==> config.mk <==
export PLATFORM = ihp-sg13g2
export DESIGN_NAME = sid_mdac_sched
export DESIGN_NICKNAME = d
export VERILOG_FILES = /design/src/rtl/sid_pkg.sv /design/src/rtl/sid_mdac_mul.sv /design/src/rtl/sid_mdac_sched.sv
export SDC_FILE = /design/constraint.sdc
export NUM_CORES = 1
export LEC_CHECK = 0
export ABC_AREA = 1
export CORE_UTILIZATION = 60
export DETAILED_ROUTE_END_ITERATION = 8
export DONT_BUFFER_PORTS = 1
export HOLD_SLACK_MARGIN = 0.02
export PLACE_DENSITY_LB_ADDON = 0.15
export SLEW_MARGIN = 25
export SYNTH_ARGS = -nofsm -noshare
export SYNTH_HDL_FRONTEND = slang
export SYNTH_HIERARCHICAL = 1
export SYNTH_SLANG_ARGS = --single-unit
==> constraint.sdc <==
create_clock -name CLK -period 5.56 [get_ports CLK]
set_clock_uncertainty 0.2 [all_clocks]
set_input_delay 0 -clock CLK [delete_from_list [all_inputs] [get_ports CLK]]
set_output_delay 0 -clock CLK [all_outputs]
set_load 0.1 [all_outputs]
==> src/rtl/sid_pkg.sv <==
`default_nettype none
// ============================================================================
//  Module      : sid_pkg
//  Description : Shared types and constants for the SID amplitude-stage
//                scheduler and its shared multiplier.
//  Revision    : 1.0 - initial release
// ============================================================================
package sid_pkg;

  localparam int C_VOICE_W        = 12;  // voice waveform width
  localparam int C_ENV_W          = 8;   // envelope level width
  localparam int C_SAMPLE_W       = 16;  // mixed sample / product slice width
  localparam int C_A_SHIFT        = 4;   // voice pre-scale into the 16-bit A port
  localparam int C_MUL_A_W        = C_VOICE_W + C_A_SHIFT;
  localparam int C_HEADROOM_SHIFT = 2;   // per-voice attenuation before summing
  localparam int C_PROD_HI        = 23;  // top bit of the kept product slice
  localparam int C_PROD_LO        = 8;   // bottom bit of the kept product slice
  localparam int C_PROD_W         = C_PROD_HI + 1;

  typedef enum logic [2:0] {
    ST_IDLE  = 3'd0,
    ST_MUL0  = 3'd1,
    ST_MUL1  = 3'd2,
    ST_MUL2  = 3'd3,
    ST_DRAIN = 3'd4
  } sched_state_t;

  // Offset-binary voice sample to two's complement: flip the MSB.
  function automatic logic signed [C_VOICE_W-1:0] voice_to_signed(
    input logic [C_VOICE_W-1:0] i_v
  );
    return {~i_v[C_VOICE_W-1], i_v[C_VOICE_W-2:0]};
  endfunction

endpackage
`default_nettype wire

==> src/rtl/sid_mdac_mul.sv <==
`default_nettype none
// ============================================================================
//  Module      : sid_mdac_mul
//  Description : Registered signed(16) x unsigned(8) multiplier shared by the
//                three voices. Shaped to fit one SB_MAC16 (A signed, B
//                unsigned, registered output); exposes product bits [23:8].
//  Revision    : 1.0 - initial release
// ============================================================================
module sid_mdac_mul
  import sid_pkg::*;
(
  input  logic                         i_clk,
  input  logic                         i_rst_n,
  input  logic signed [C_MUL_A_W-1:0]  i_a,
  input  logic        [C_ENV_W-1:0]    i_b,
  output logic signed [C_SAMPLE_W-1:0] o_p
);

  logic signed [C_PROD_W-1:0]   w_a_ext;
  logic signed [C_PROD_W-1:0]   w_b_ext;
  logic signed [C_PROD_W-1:0]   w_prod;
  logic signed [C_SAMPLE_W-1:0] r_p;

  // 24 bits hold every product exactly: |A*B| <= 32768*255 < 2^23.
  assign w_a_ext = {{(C_PROD_W - C_MUL_A_W){i_a[C_MUL_A_W-1]}}, i_a};
  assign w_b_ext = {{(C_PROD_W - C_ENV_W){1'b0}}, i_b};
  assign w_prod  = w_a_ext * w_b_ext;

  // Product register: keeps the [23:8] slice, one cycle of latency.
  always_ff @(posedge i_clk) begin
    if (!i_rst_n) begin
      r_p <= '0;
    end else begin
      r_p <= C_SAMPLE_W'(w_prod >>> C_PROD_LO);
    end
  end

  assign o_p = r_p;

endmodule
`default_nettype wire

==> src/rtl/sid_mdac_sched.sv <==
`default_nettype none
// ============================================================================
//  Module      : sid_mdac_sched
//  Description : Time-multiplexed amplitude stage for the three SID voices.
//                Each CLKen snapshots the voice/envelope pairs, runs them
//                through one shared multiplier and emits one mixed signed
//                sample with a VALID pulse five cycles later.
//                Optional feature macro: SID_MDAC_VOICE3OFF_EN (honour
//                VOICE3OFF by dropping voice 2 from the mix).
//  Revision    : 1.0 - initial release
// ============================================================================
module sid_mdac_sched
  import sid_pkg::*;
(
  input  logic                  CLK,
  input  logic                  RESETn,
  input  logic                  CLKen,
  input  logic [C_VOICE_W-1:0]  VOICE0,
  input  logic [C_VOICE_W-1:0]  VOICE1,
  input  logic [C_VOICE_W-1:0]  VOICE2,
  input  logic [C_ENV_W-1:0]    ENV0,
  input  logic [C_ENV_W-1:0]    ENV1,
  input  logic [C_ENV_W-1:0]    ENV2,
  input  logic                  VOICE3OFF,
  output logic [C_SAMPLE_W-1:0] OUTPUT,
  output logic                  VALID,
  output logic                  BUSY,
  output logic                  OVERRUN
);

  sched_state_t r_state;
  sched_state_t w_state_nxt;

  logic                         w_start;
  logic                         w_acc_en;
  logic                         w_last;
  logic                         w_busy;

  logic signed [C_VOICE_W-1:0]  r_sv0, r_sv1, r_sv2;
  logic        [C_ENV_W-1:0]    r_e0, r_e1, r_e2;

  logic signed [C_MUL_A_W-1:0]  w_mul_a;
  logic        [C_ENV_W-1:0]    w_mul_b;
  logic signed [C_SAMPLE_W-1:0] w_p;
  logic signed [C_SAMPLE_W-1:0] w_p_sh;
  logic signed [C_SAMPLE_W-1:0] w_p_last;

  logic signed [C_SAMPLE_W-1:0] r_acc;
  logic        [C_SAMPLE_W-1:0] r_out;
  logic                         r_valid;
  logic                         r_ovr;

  // State register.
  always_ff @(posedge CLK) begin
    if (!RESETn) begin
      r_state <= ST_IDLE;
    end else begin
      r_state <= w_state_nxt;
    end
  end

  // Next state, multiplier operand select and datapath strobes.
  always_comb begin
    w_state_nxt = r_state;
    w_start     = 1'b0;
    w_acc_en    = 1'b0;
    w_last      = 1'b0;
    w_busy      = 1'b1;
    w_mul_a     = '0;
    w_mul_b     = '0;
    case (r_state)
      ST_IDLE: begin
        w_busy = 1'b0;
        if (CLKen) begin
          w_start     = 1'b1;
          w_state_nxt = ST_MUL0;
        end
      end
      ST_MUL0: begin
        w_mul_a     = {r_sv0, {C_A_SHIFT{1'b0}}};
        w_mul_b     = r_e0;
        w_state_nxt = ST_MUL1;
      end
      ST_MUL1: begin
        w_mul_a     = {r_sv1, {C_A_SHIFT{1'b0}}};
        w_mul_b     = r_e1;
        w_acc_en    = 1'b1;   // p0 is out of the multiplier now
        w_state_nxt = ST_MUL2;
      end
      ST_MUL2: begin
        w_mul_a     = {r_sv2, {C_A_SHIFT{1'b0}}};
        w_mul_b     = r_e2;
        w_acc_en    = 1'b1;   // p1
        w_state_nxt = ST_DRAIN;
      end
      ST_DRAIN: begin
        w_last      = 1'b1;   // p2 goes straight into OUTPUT
        w_state_nxt = ST_IDLE;
      end
      default: begin
        w_busy      = 1'b0;
        w_state_nxt = ST_IDLE;
      end
    endcase
  end

  // Snapshot registers: captured once per round so later input changes
  // cannot disturb a round in flight.
  always_ff @(posedge CLK) begin
    if (!RESETn) begin
      r_sv0 <= '0;
      r_sv1 <= '0;
      r_sv2 <= '0;
      r_e0  <= '0;
      r_e1  <= '0;
      r_e2  <= '0;
    end else if (w_start) begin
      r_sv0 <= voice_to_signed(VOICE0);
      r_sv1 <= voice_to_signed(VOICE1);
      r_sv2 <= voice_to_signed(VOICE2);
      r_e0  <= ENV0;
      r_e1  <= ENV1;
      r_e2  <= ENV2;
    end
  end

  sid_mdac_mul u_mul (
    .i_clk   (CLK),
    .i_rst_n (RESETn),
    .i_a     (w_mul_a),
    .i_b     (w_mul_b),
    .o_p     (w_p)
  );

  assign w_p_sh = w_p >>> C_HEADROOM_SHIFT;

`ifdef SID_MDAC_VOICE3OFF_EN
  logic r_voff;

  // Mute flag is part of the snapshot, like the voice/envelope pairs.
  always_ff @(posedge CLK) begin
    if (!RESETn) begin
      r_voff <= 1'b0;
    end else if (w_start) begin
      r_voff <= VOICE3OFF;
    end
  end

  // The MUL2 slot still runs; only its contribution is dropped.
  assign w_p_last = r_voff ? '0 : w_p_sh;
`else
  logic w_unused_voff;
  assign w_unused_voff = VOICE3OFF;
  assign w_p_last      = w_p_sh;
`endif

  // Accumulator: cleared on the snapshot cycle, sums p0 and p1. Three
  // attenuated products stay within +/-24480, so no saturation is needed.
  always_ff @(posedge CLK) begin
    if (!RESETn) begin
      r_acc <= '0;
    end else if (w_start) begin
      r_acc <= '0;
    end else if (w_acc_en) begin
      r_acc <= r_acc + w_p_sh;
    end
  end

  // Output sample and its one-cycle VALID pulse.
  always_ff @(posedge CLK) begin
    if (!RESETn) begin
      r_out   <= '0;
      r_valid <= 1'b0;
    end else begin
      r_valid <= w_last;
      if (w_last) begin
        r_out <= r_acc + w_p_last;
      end
    end
  end

  // Sticky overrun: any strobe arriving while a round is in progress,
  // including the DRAIN cycle, is dropped and flagged.
  always_ff @(posedge CLK) begin
    if (!RESETn) begin
      r_ovr <= 1'b0;
    end else if (CLKen && w_busy) begin
      r_ovr <= 1'b1;
    end
  end

  assign OUTPUT  = r_out;
  assign VALID   = r_valid;
  assign BUSY    = w_busy;
  assign OVERRUN = r_ovr;

endmodule
`default_nettype wire

==> metrics.txt, run 1 <==
combinational power share 0.135; Vias/cell between 5 and 6; count of final setup violators 0; CP Data Arrival Time 4530 ps; Max H-tree Level 4; Skew-Pair Late Insertion Delay roughly 300 ps; R2R depth 29; switching share of power 0.2034; Tmin final 4555 ps; die width 210.5 um; CP startpoint kind flip-flop; Cell Area, Placed 18780 sq um; antenna violations before repair 0; DP Wirelength 25940 um; TritonCTS clock tree done; RePlAce Congestion 0.4754; cts hold-fix bufs a little under 80; Starting Density 0.6064; Chip Height 210.5 um; RSZ-0062 raised after global routing no; area growth from synthesis to layout 13.36%; DRC viols 0; Post-Synthesis Cells 1527; setup tns final 0 ps; CTS-repair resized insts 0; Crit. End Element flip-flop; Pre-Repair DR Iteration Count 4; Syn Area/Cell 12.10 sq um; Final Cycle Share 0.8192; average wire per standard cell 20.81 um; Post-CTS Setup Repair Bufs 0; CTS root buffer buf_8; Slew @ Worst Pin 912.0 ps; TritonCTS buffer count 17; Pins Over Slew Limit 0; worst r2r src r_state[1]$_SDFFE_PN0P_; FP Rows 46; number of global-route vias before repair about 9400; status finished with violations; fin area 20940 sq um; reg2reg end u_mul/o_p[11]$_SDFF_PN0_; IO Port Bufs 0; Routed Antenna Nets 0; most frequent cells in the layout nand2_1 (321), inv_1 (189), a21oi_1 (142); Int Power roughly 1700 uW; commonest non-fill, non-tap cell in the layout nand2_1; CP startpoint r_state[1]$_SDFFE_PN0P_; Total GRT Usage 0.1080; Hold Violations, Final 0; yosys warns 4; io pins between 80 and 90; Placed Cells 1624; CP max stage delay around 380 ps; Antenna Cells 0; Max clock buf depth 2; largest net degree at the start of global routing 86; Worst Path Required ~5500 ps; number of max-fanout violations in the final report 1; final core utilization 0.6874; share of layout cells above drive strength 1 0.05296; Leak ~0.7 uW; total congestion overflow 0; crit path capture u_mul/o_p[11]$_SDFF_PN0_; slew margin rel. 0.6363; Pwr Density 101.5 nW/um^2; Seq pwr share 0.556; Final nets roughly 1800; wirelength, routed 36140 um; Clock Sinks 111; worst-path maximum fanout 8; VDD IR max 1.884 mV; Mapped Area 18470 sq um; Clock Power Share 0.309; Die ar. 44300 sq um; Finished Layout Cells 1737; first-pass GRT wire length 57720 um; Worst-path clk slew 30 ps; Vias 9647; # fillers between 1500 and 2000; failing checks fanout limit; Worst path most repeated cell xor2_1; maxcap violations 0; r2r setup slk roughly 1000 ps; hold-critical path depth 3; achievable frequency roughly 220 MHz; tap cells 0; Worst Hold Class in2reg; Crit Path Class reg2reg; core area 30460 sq um; critical path's slowest cell nor2_1; Psw 432.2 uW; initial drt markers 492
sequential cells by signal, summed over array words and instances, names as in the netlist:
signal	count
OUTPUT	16
r_acc	16
u_mul/o_p	14
r_sv0	12
r_sv1	12
r_sv2	12
r_e0	8
r_e1	8
r_e2	8
r_state	3
OVERRUN	1
VALID	1
cell type report:
type,count,area (sq um),area share
timing repair buffer,152,1822,0.08699
tie,115,834.6,0.03985
inverter,189,1031,0.04921
sequential,111,5438,0.2597
clock buffer,17,749.3,0.03578
clock inverter,1,5.443,0.0002599
multi-input combinational,1152,11060,0.5282
critical path, delay by kind of cell, from the launching register on:
kind / cells / cell delay [ps]
and+or+nand+nor: 13 / 1810
DFF: 1 / 190
xor gates and xnor gates: 7 / 1120
buffers and inverters: 5 / 810
AOI/OAI and AO/OA: 4 / 310
worst min-delay path by stage:
| stage | to | start | slack (ps) |
|---|---|---|---|
| 6_report | r_e0[3]$_SDFFE_PN0P_ | ENV0[3] | 40 |
| 2_1_floorplan | r_sv0[11]$_SDFFE_PN0P_ | VOICE0[11] | -130 |
| 5_1_grt | r_e1[3]$_SDFFE_PN0P_ | ENV1[3] | 30 |
| 3_5_place_dp | r_sv2[11]$_SDFFE_PN0P_ | VOICE2[11] | -120 |
| 4_1_cts | r_e2[6]$_SDFFE_PN0P_ | ENV2[6] | 20 |
| 3_3_place_gp | r_sv2[11]$_SDFFE_PN0P_ | VOICE2[11] | -120 |
stage by stage:
| stage | hold slack [ps] | setup slack, ps | total power, uW |
|---|---|---|---|
| 2_1_floorplan | -127.9 | 2240 | 1386 |
| 6_report | 39.62 | 1005 | 2125 |
| 3_3_place_gp | -121.1 | 1230 | 1406 |
| 4_1_cts | 22.28 | 1064 | 2114 |
| 5_1_grt | 32.90 | 581.7 | 2193 |
| 3_5_place_dp | -119.8 | 1109 | 1413 |
power groups by stage:
stage / logic [uW] / registers, uW / clock network [uW]
CTS: 276 / 1180 / 660
detailed placement: 224 / 1190 / 0
finish: 287 / 1180 / 657
global route: 319 / 1180 / 691
floorplan: 204 / 1180 / 0
global placement: 219 / 1190 / 0
routing by layer:
layer   wire [um]  track usage  up-vias
Metal3      15420       0.1659      271
Metal4       1507     0.002496        2
Metal5         10            0        -
Metal2      19210       0.2759     4198
Metal1          -            -     5176
Power figures use the tool's default switching activity.
==> inputs of run 2 (changes only) <==
- CORE_UTILIZATION: 60 -> 59
- clock period: 5.56 -> 3.7 ns (I/O delays scaled with it)
==> run 2 against run 1 <==
  * The flow finishes with violations (fanout limit, setup timing)
  * Critical path depth rose by 5
  * Sequential cell count did not move
  * Utilization rose by 8.0 points
  * Non-clock buffer count rose by 184
  * Critical endpoint is now u_mul/o_p[14]$_SDFF_PN0_
  * Sequential power rose by 52%
  * Fmax rose by 18%
  * Cell area rose by 13%
  * Setup slack got worse by 1200 ps
  * Final cell count rose by 11%
==> metrics.txt, run 2 (same netlist as run 1, synthesis figures left out) <==
status finished with violations; failing checks fanout limit, setup timing; Pwr Density around 150 nW/um^2; Chip Height 212.0 um; Vias 12030; FP Rows 46; critical path's slowest cell dfrbpq_2; RSZ-0062 raised after global routing yes; Cell Area, Placed between 15000 and 20000 sq um; wirelength, routed 52810 um; DP Wirelength 27130 um; Tmin final approximately 3900 ps; tap cells 0; GRT busiest layer Metal2; DRC viols 0; Starting Density 0.6015; number of global-route vias before repair 10460; Final Cycle Share 1.047; VDD IR max 5.626 mV; Pins Over Slew Limit 0; Skew-Pair Late Insertion Delay 300 ps; TritonCTS buffer count 17; Die ar. 44920 sq um; CP Data Arrival Time 3860 ps; Metal3 wire length approximately 20000 um; Worst-path clk slew roughly 30 ps; Final nets 1986; Pre-Repair DR Iteration Count 5; Hold Violations, Final 0; Metal2 WL roughly 24000 um; Worst Hold Class in2reg; Max clock buf depth 2; slew margin rel. 0.6179; Total GRT Usage 0.1289; fin area 23570 sq um; io pins 83; Leak 0.6575 uW; die width 212.0 um; worst-path maximum fanout 7; Routed Antenna Nets 0; commonest non-fill, non-tap cell in the layout nand2_1; achievable frequency 258.0 MHz; setup tns final -841.1 ps; number of max-fanout violations in the final report 1; core area 30710 sq um; count of final setup violators 7; Metal3 Use GR 0.1785; average wire per standard cell 27.49 um; CP startpoint kind flip-flop; TritonCTS clock tree done; WL Metal4 between 8000 and 9000 um; Metal2 Track Usage GR 0.3413; Worst path most repeated cell nand2_2; largest delay contributor family on the critical path simple AND/OR/NAND/NOR gates; Metal4 GRT Util 0.01535; total congestion overflow 0; initial drt markers 1273; most frequent cells in the layout nand2_1 (301), inv_1 (184), dlygate4sd3_1 (164); Vias/cell 6.263; Slew @ Worst Pin 958.1 ps; largest net degree at the start of global routing 81; first-pass GRT wire length 68470 um; share of layout cells above drive strength 1 0.08954; IO Port Bufs 0; Worst Hold Slack 3.249 ps; CTS root buffer buf_8; maxcap violations 0; area growth from synthesis to layout 27.56%; Antenna Cells 0; Max H-tree Level 4; CP Buf/Inv Count 6; RePlAce Congestion 0.4355; Clock Sinks roughly 110; final setup margin -175.6 ps; Crit Path Class reg2reg; CP max stage delay 210 ps; antenna violations before repair 0; Worst Path Required 3690 ps; Crit. End Element flip-flop
run 2: routing by layer:
metal / vias up / share of wire
Metal1: 5549 / -
Metal2: 5384 / 0.46
Metal3: 1070 / 0.37
Metal4: 29 / 0.17
Metal5: - / 0.0019
run 2: worst reg2reg max path: cells and delay by family (launching register included):
family                    cells  stage delay (ps)
DFF                           1              210
buffers and inverters         6              580
AOI/OAI and AO/OA             1              130
and+or+nand+nor              21             1700
xor gates and xnor gates      6              960
run 2: path summary, 6_finish.rpt:
check                                        startpoint                  endpoint  slack, ps  depth (start not counted)
worst max-delay path            r_state[1]$_SDFFE_PN0P_  u_mul/o_p[14]$_SDFF_PN0_       -180                         34
worst min-delay path                             RESETn     r_sv2[8]$_SDFFE_PN0P_          3                          3
worst max register to register  r_state[1]$_SDFFE_PN0P_  u_mul/o_p[14]$_SDFF_PN0_       -180                         34
worst min register to register    r_sv2[7]$_SDFFE_PN0P_     r_sv2[7]$_SDFFE_PN0P_        110                          2
run 2: repair_timing:
item	CTS	global route
hold buffers	164	0
setup buffers	20	80
hold endpoints to repair	103	0
pin swaps	7	77
gates resized for setup	3	73
endpoints found under the setup margin	5	13
cloned	0	0
run 2: report_power, final:
part | internal, uW | switching [uW]
logic | 260 | 333
registers | 1730 | 56.4
clock network | 649 | 391
run 2: area by class of cell:
class,instances,area (sq um)
Clock buffer,17,749.3
Clock inverter,1,5.443
Fill cell,1213,7149
Inverter,189,1047
Multi-Input combinational cell,1152,11170
Sequential cell,111,5441
Tie cell,115,834.6
Timing Repair Buffer,336,4316
run 2: per-stage QoR:
step,total power [uW],instances,worst slack (ps),util
5_1_grt,3489,1921,-478.2,0.7673
4_1_cts,3238,1842,-11.39,0.7345
3_3_place_gp,2122,1640,93.54,0.6167
2_1_floorplan,2083,1639,379.8,-
3_5_place_dp,2134,1640,-71.65,0.6167
6_report,3419,1921,-175.6,0.7673
==> inputs of run 3 (changes only) <==
- CORE_UTILIZATION: 59 -> 60
- clock period: 3.7 -> 4.5 ns (I/O delays scaled with it)
==> run 3 against run 2 <==
  * The flow finishes with violations (fanout limit)
  * Final cell count down 9.1%
  * Total power down 23%
  * Utilization down 7.4 points
  * Largest power group unchanged
  * Critical endpoint is now u_mul/o_p[13]$_SDFF_PN0_
==> metrics.txt, run 3 (same netlist as run 1, synthesis figures left out) <==
status finished with violations; failing checks fanout limit; DP Wirelength 26030 um; Metal4 GRT Util 0.002596; worst slack at placement 321.8 ps; worst r2r src r_state[1]$_SDFFE_PN0P_; Routed Antenna Nets 0; fin area 21110 sq um; Vias 9762; Pwr Density 125.0 nW/um^2; FP Rows 46; commonest non-fill, non-tap cell in the layout nand2_1; Crit. End Element flip-flop; reg2reg end u_mul/o_p[13]$_SDFF_PN0_; maxcap violations 0; largest net degree at the start of global routing 86; Worst Hold Class in2reg; slew margin rel. 0.6342; RePlAce Congestion approximately 0.48; Hold Violations, Final 0; final setup margin 493.7 ps; Skew-Pair Late Insertion Delay 300 ps; Worst path most repeated cell xor2_1; Tmin final between 4000 and 5000 ps; Leak 0.7125 uW; Worst Path Required 4470 ps; CP max stage delay about 230 ps; worst-path maximum fanout 8; Starting Density 0.6064; CTS root buffer buf_8; initial drt markers 506; combinational power share 0.137; wirelength, routed 36960 um; Int Power 2096 uW; Max clock buf depth 2; Psw roughly 540 uW; first-pass GRT wire length 58240 um; number of global-route vias before repair 9403; Seq pwr share 0.553; Final nets between 1500 and 2000; average wire per standard cell 21.17 um; CP Data Arrival Time 3980 ps; number of max-fanout violations in the final report 1; Post-CTS Setup Repair Bufs 0; HP Start ENV1[6]; io pins 83; Clock Power Share 0.310; Final Cycle Share 0.8903; CP startpoint r_state[1]$_SDFFE_PN0P_; VDD IR max 1.975 mV; achievable frequency 249.6 MHz; Pre-Repair DR Iteration Count 5; tap cells 0; Metal2 Track Usage GR 0.2776; TritonCTS clock tree done; Total GRT Usage 0.1088; core area 30460 sq um; setup tns final 0 ps; Vias/cell 5.591; DRC viols 0; Max H-tree Level 4; count of final setup violators 0; critical path's slowest cell buf_1; antenna violations before repair 0; most frequent cells in the layout nand2_1 (321), inv_1 (189), a21oi_1 (142); Slew @ Worst Pin 917.3 ps; R2R depth 27; Antenna Cells 0; die width 210.5 um; switching share of power 0.2056; IO Port Bufs 0; Die ar. 44300 sq um; Pins Over Slew Limit 0; Crit Path Class reg2reg; r2r setup slk 490 ps; TritonCTS buffer count 17; share of layout cells above drive strength 1 0.05670; Worst-path clk slew 30 ps; hold-critical path depth 3; Metal3 Use GR 0.1673; Chip Height 210.5 um; RSZ-0062 raised after global routing no; total congestion overflow 0; Cell Area, Placed 18820 sq um; Hold EP r_e1[6]$_SDFFE_PN0P_; CP startpoint kind flip-flop; final total power 2639 uW; area growth from synthesis to layout 14.24%; Clock Sinks 111; GRT busiest layer Metal2; Worst Hold Slack 41.38 ps; # fillers 1493
## run 3: cell count changes in the layout (fill, tap and decap cells not counted), sizes merged
| cell | previous run | this run |
|---|---|---|
| buf | 189 | 92 |
| dlygate4sd3 | 164 | 86 |
## run 3: metrics by stage
stage	utilization	std cells
2_1_floorplan	-	1639
3_3_place_gp	0.6176	1626
3_5_place_dp	0.6176	1626
4_1_cts	0.6874	1728
5_1_grt	0.6928	1746
6_report	0.6928	1746
## run 3: worst max-delay path, delay by kind of cell, from the launching register on
kind            cells  cell delay (ps)
flops               1              200
buf+inv             5              630
compound gates      5              510
simple gates       10             1300
xor+xnor            7             1020
## run 3: repair_timing
| action | CTS | global route |
|---|---|---|
| endpoints found under the setup margin | 0 | 8 |
| hold buffers | 84 | 2 |
| endpoints found under the hold margin | 103 | 2 |
| gates resized for setup | 0 | 4 |
## run 3: area by class of cell
class	count	area, sq um	share of cell area
Timing Repair Buffer	161	1970	0.09336
Inverter	189	1031	0.04883
Clock buffer	17	749.3	0.03551
Sequential cell	111	5438	0.2577
Multi-Input combinational cell	1152	11080	0.5248
Clock inverter	1	5.443	0.0002579
Tie cell	115	834.6	0.03955
## run 3: layer usage
metal	wire length (um)	vias up
Metal2	19390	4278
Metal5	2	-
Metal1	-	5188
Metal3	15710	294
Metal4	1849	2
## run 3: worst max-delay path by stage
| stage | end | slack (ps) | depth (start not counted) |
|---|---|---|---|
| floorplan | u_mul/o_p[14]$_SDFF_PN0_ | 1180 | 33 |
| global placement | u_mul/o_p[14]$_SDFF_PN0_ | 400 | 33 |
| detailed placement | u_mul/o_p[11]$_SDFF_PN0_ | 320 | 29 |
| CTS | u_mul/o_p[11]$_SDFF_PN0_ | 260 | 29 |
| global route | u_mul/o_p[14]$_SDFF_PN0_ | 20 | 33 |
| finish | u_mul/o_p[13]$_SDFF_PN0_ | 490 | 27 |
## run 3: power groups by stage
stage	Sequential [uW]	Clock (uW)	Combinational (uW)
after floorplan	1460	0	252
after global placement	1470	0	272
after detailed placement	1470	0	279
after CTS	1460	818	347
after global routing	1460	857	402
final	1460	818	362
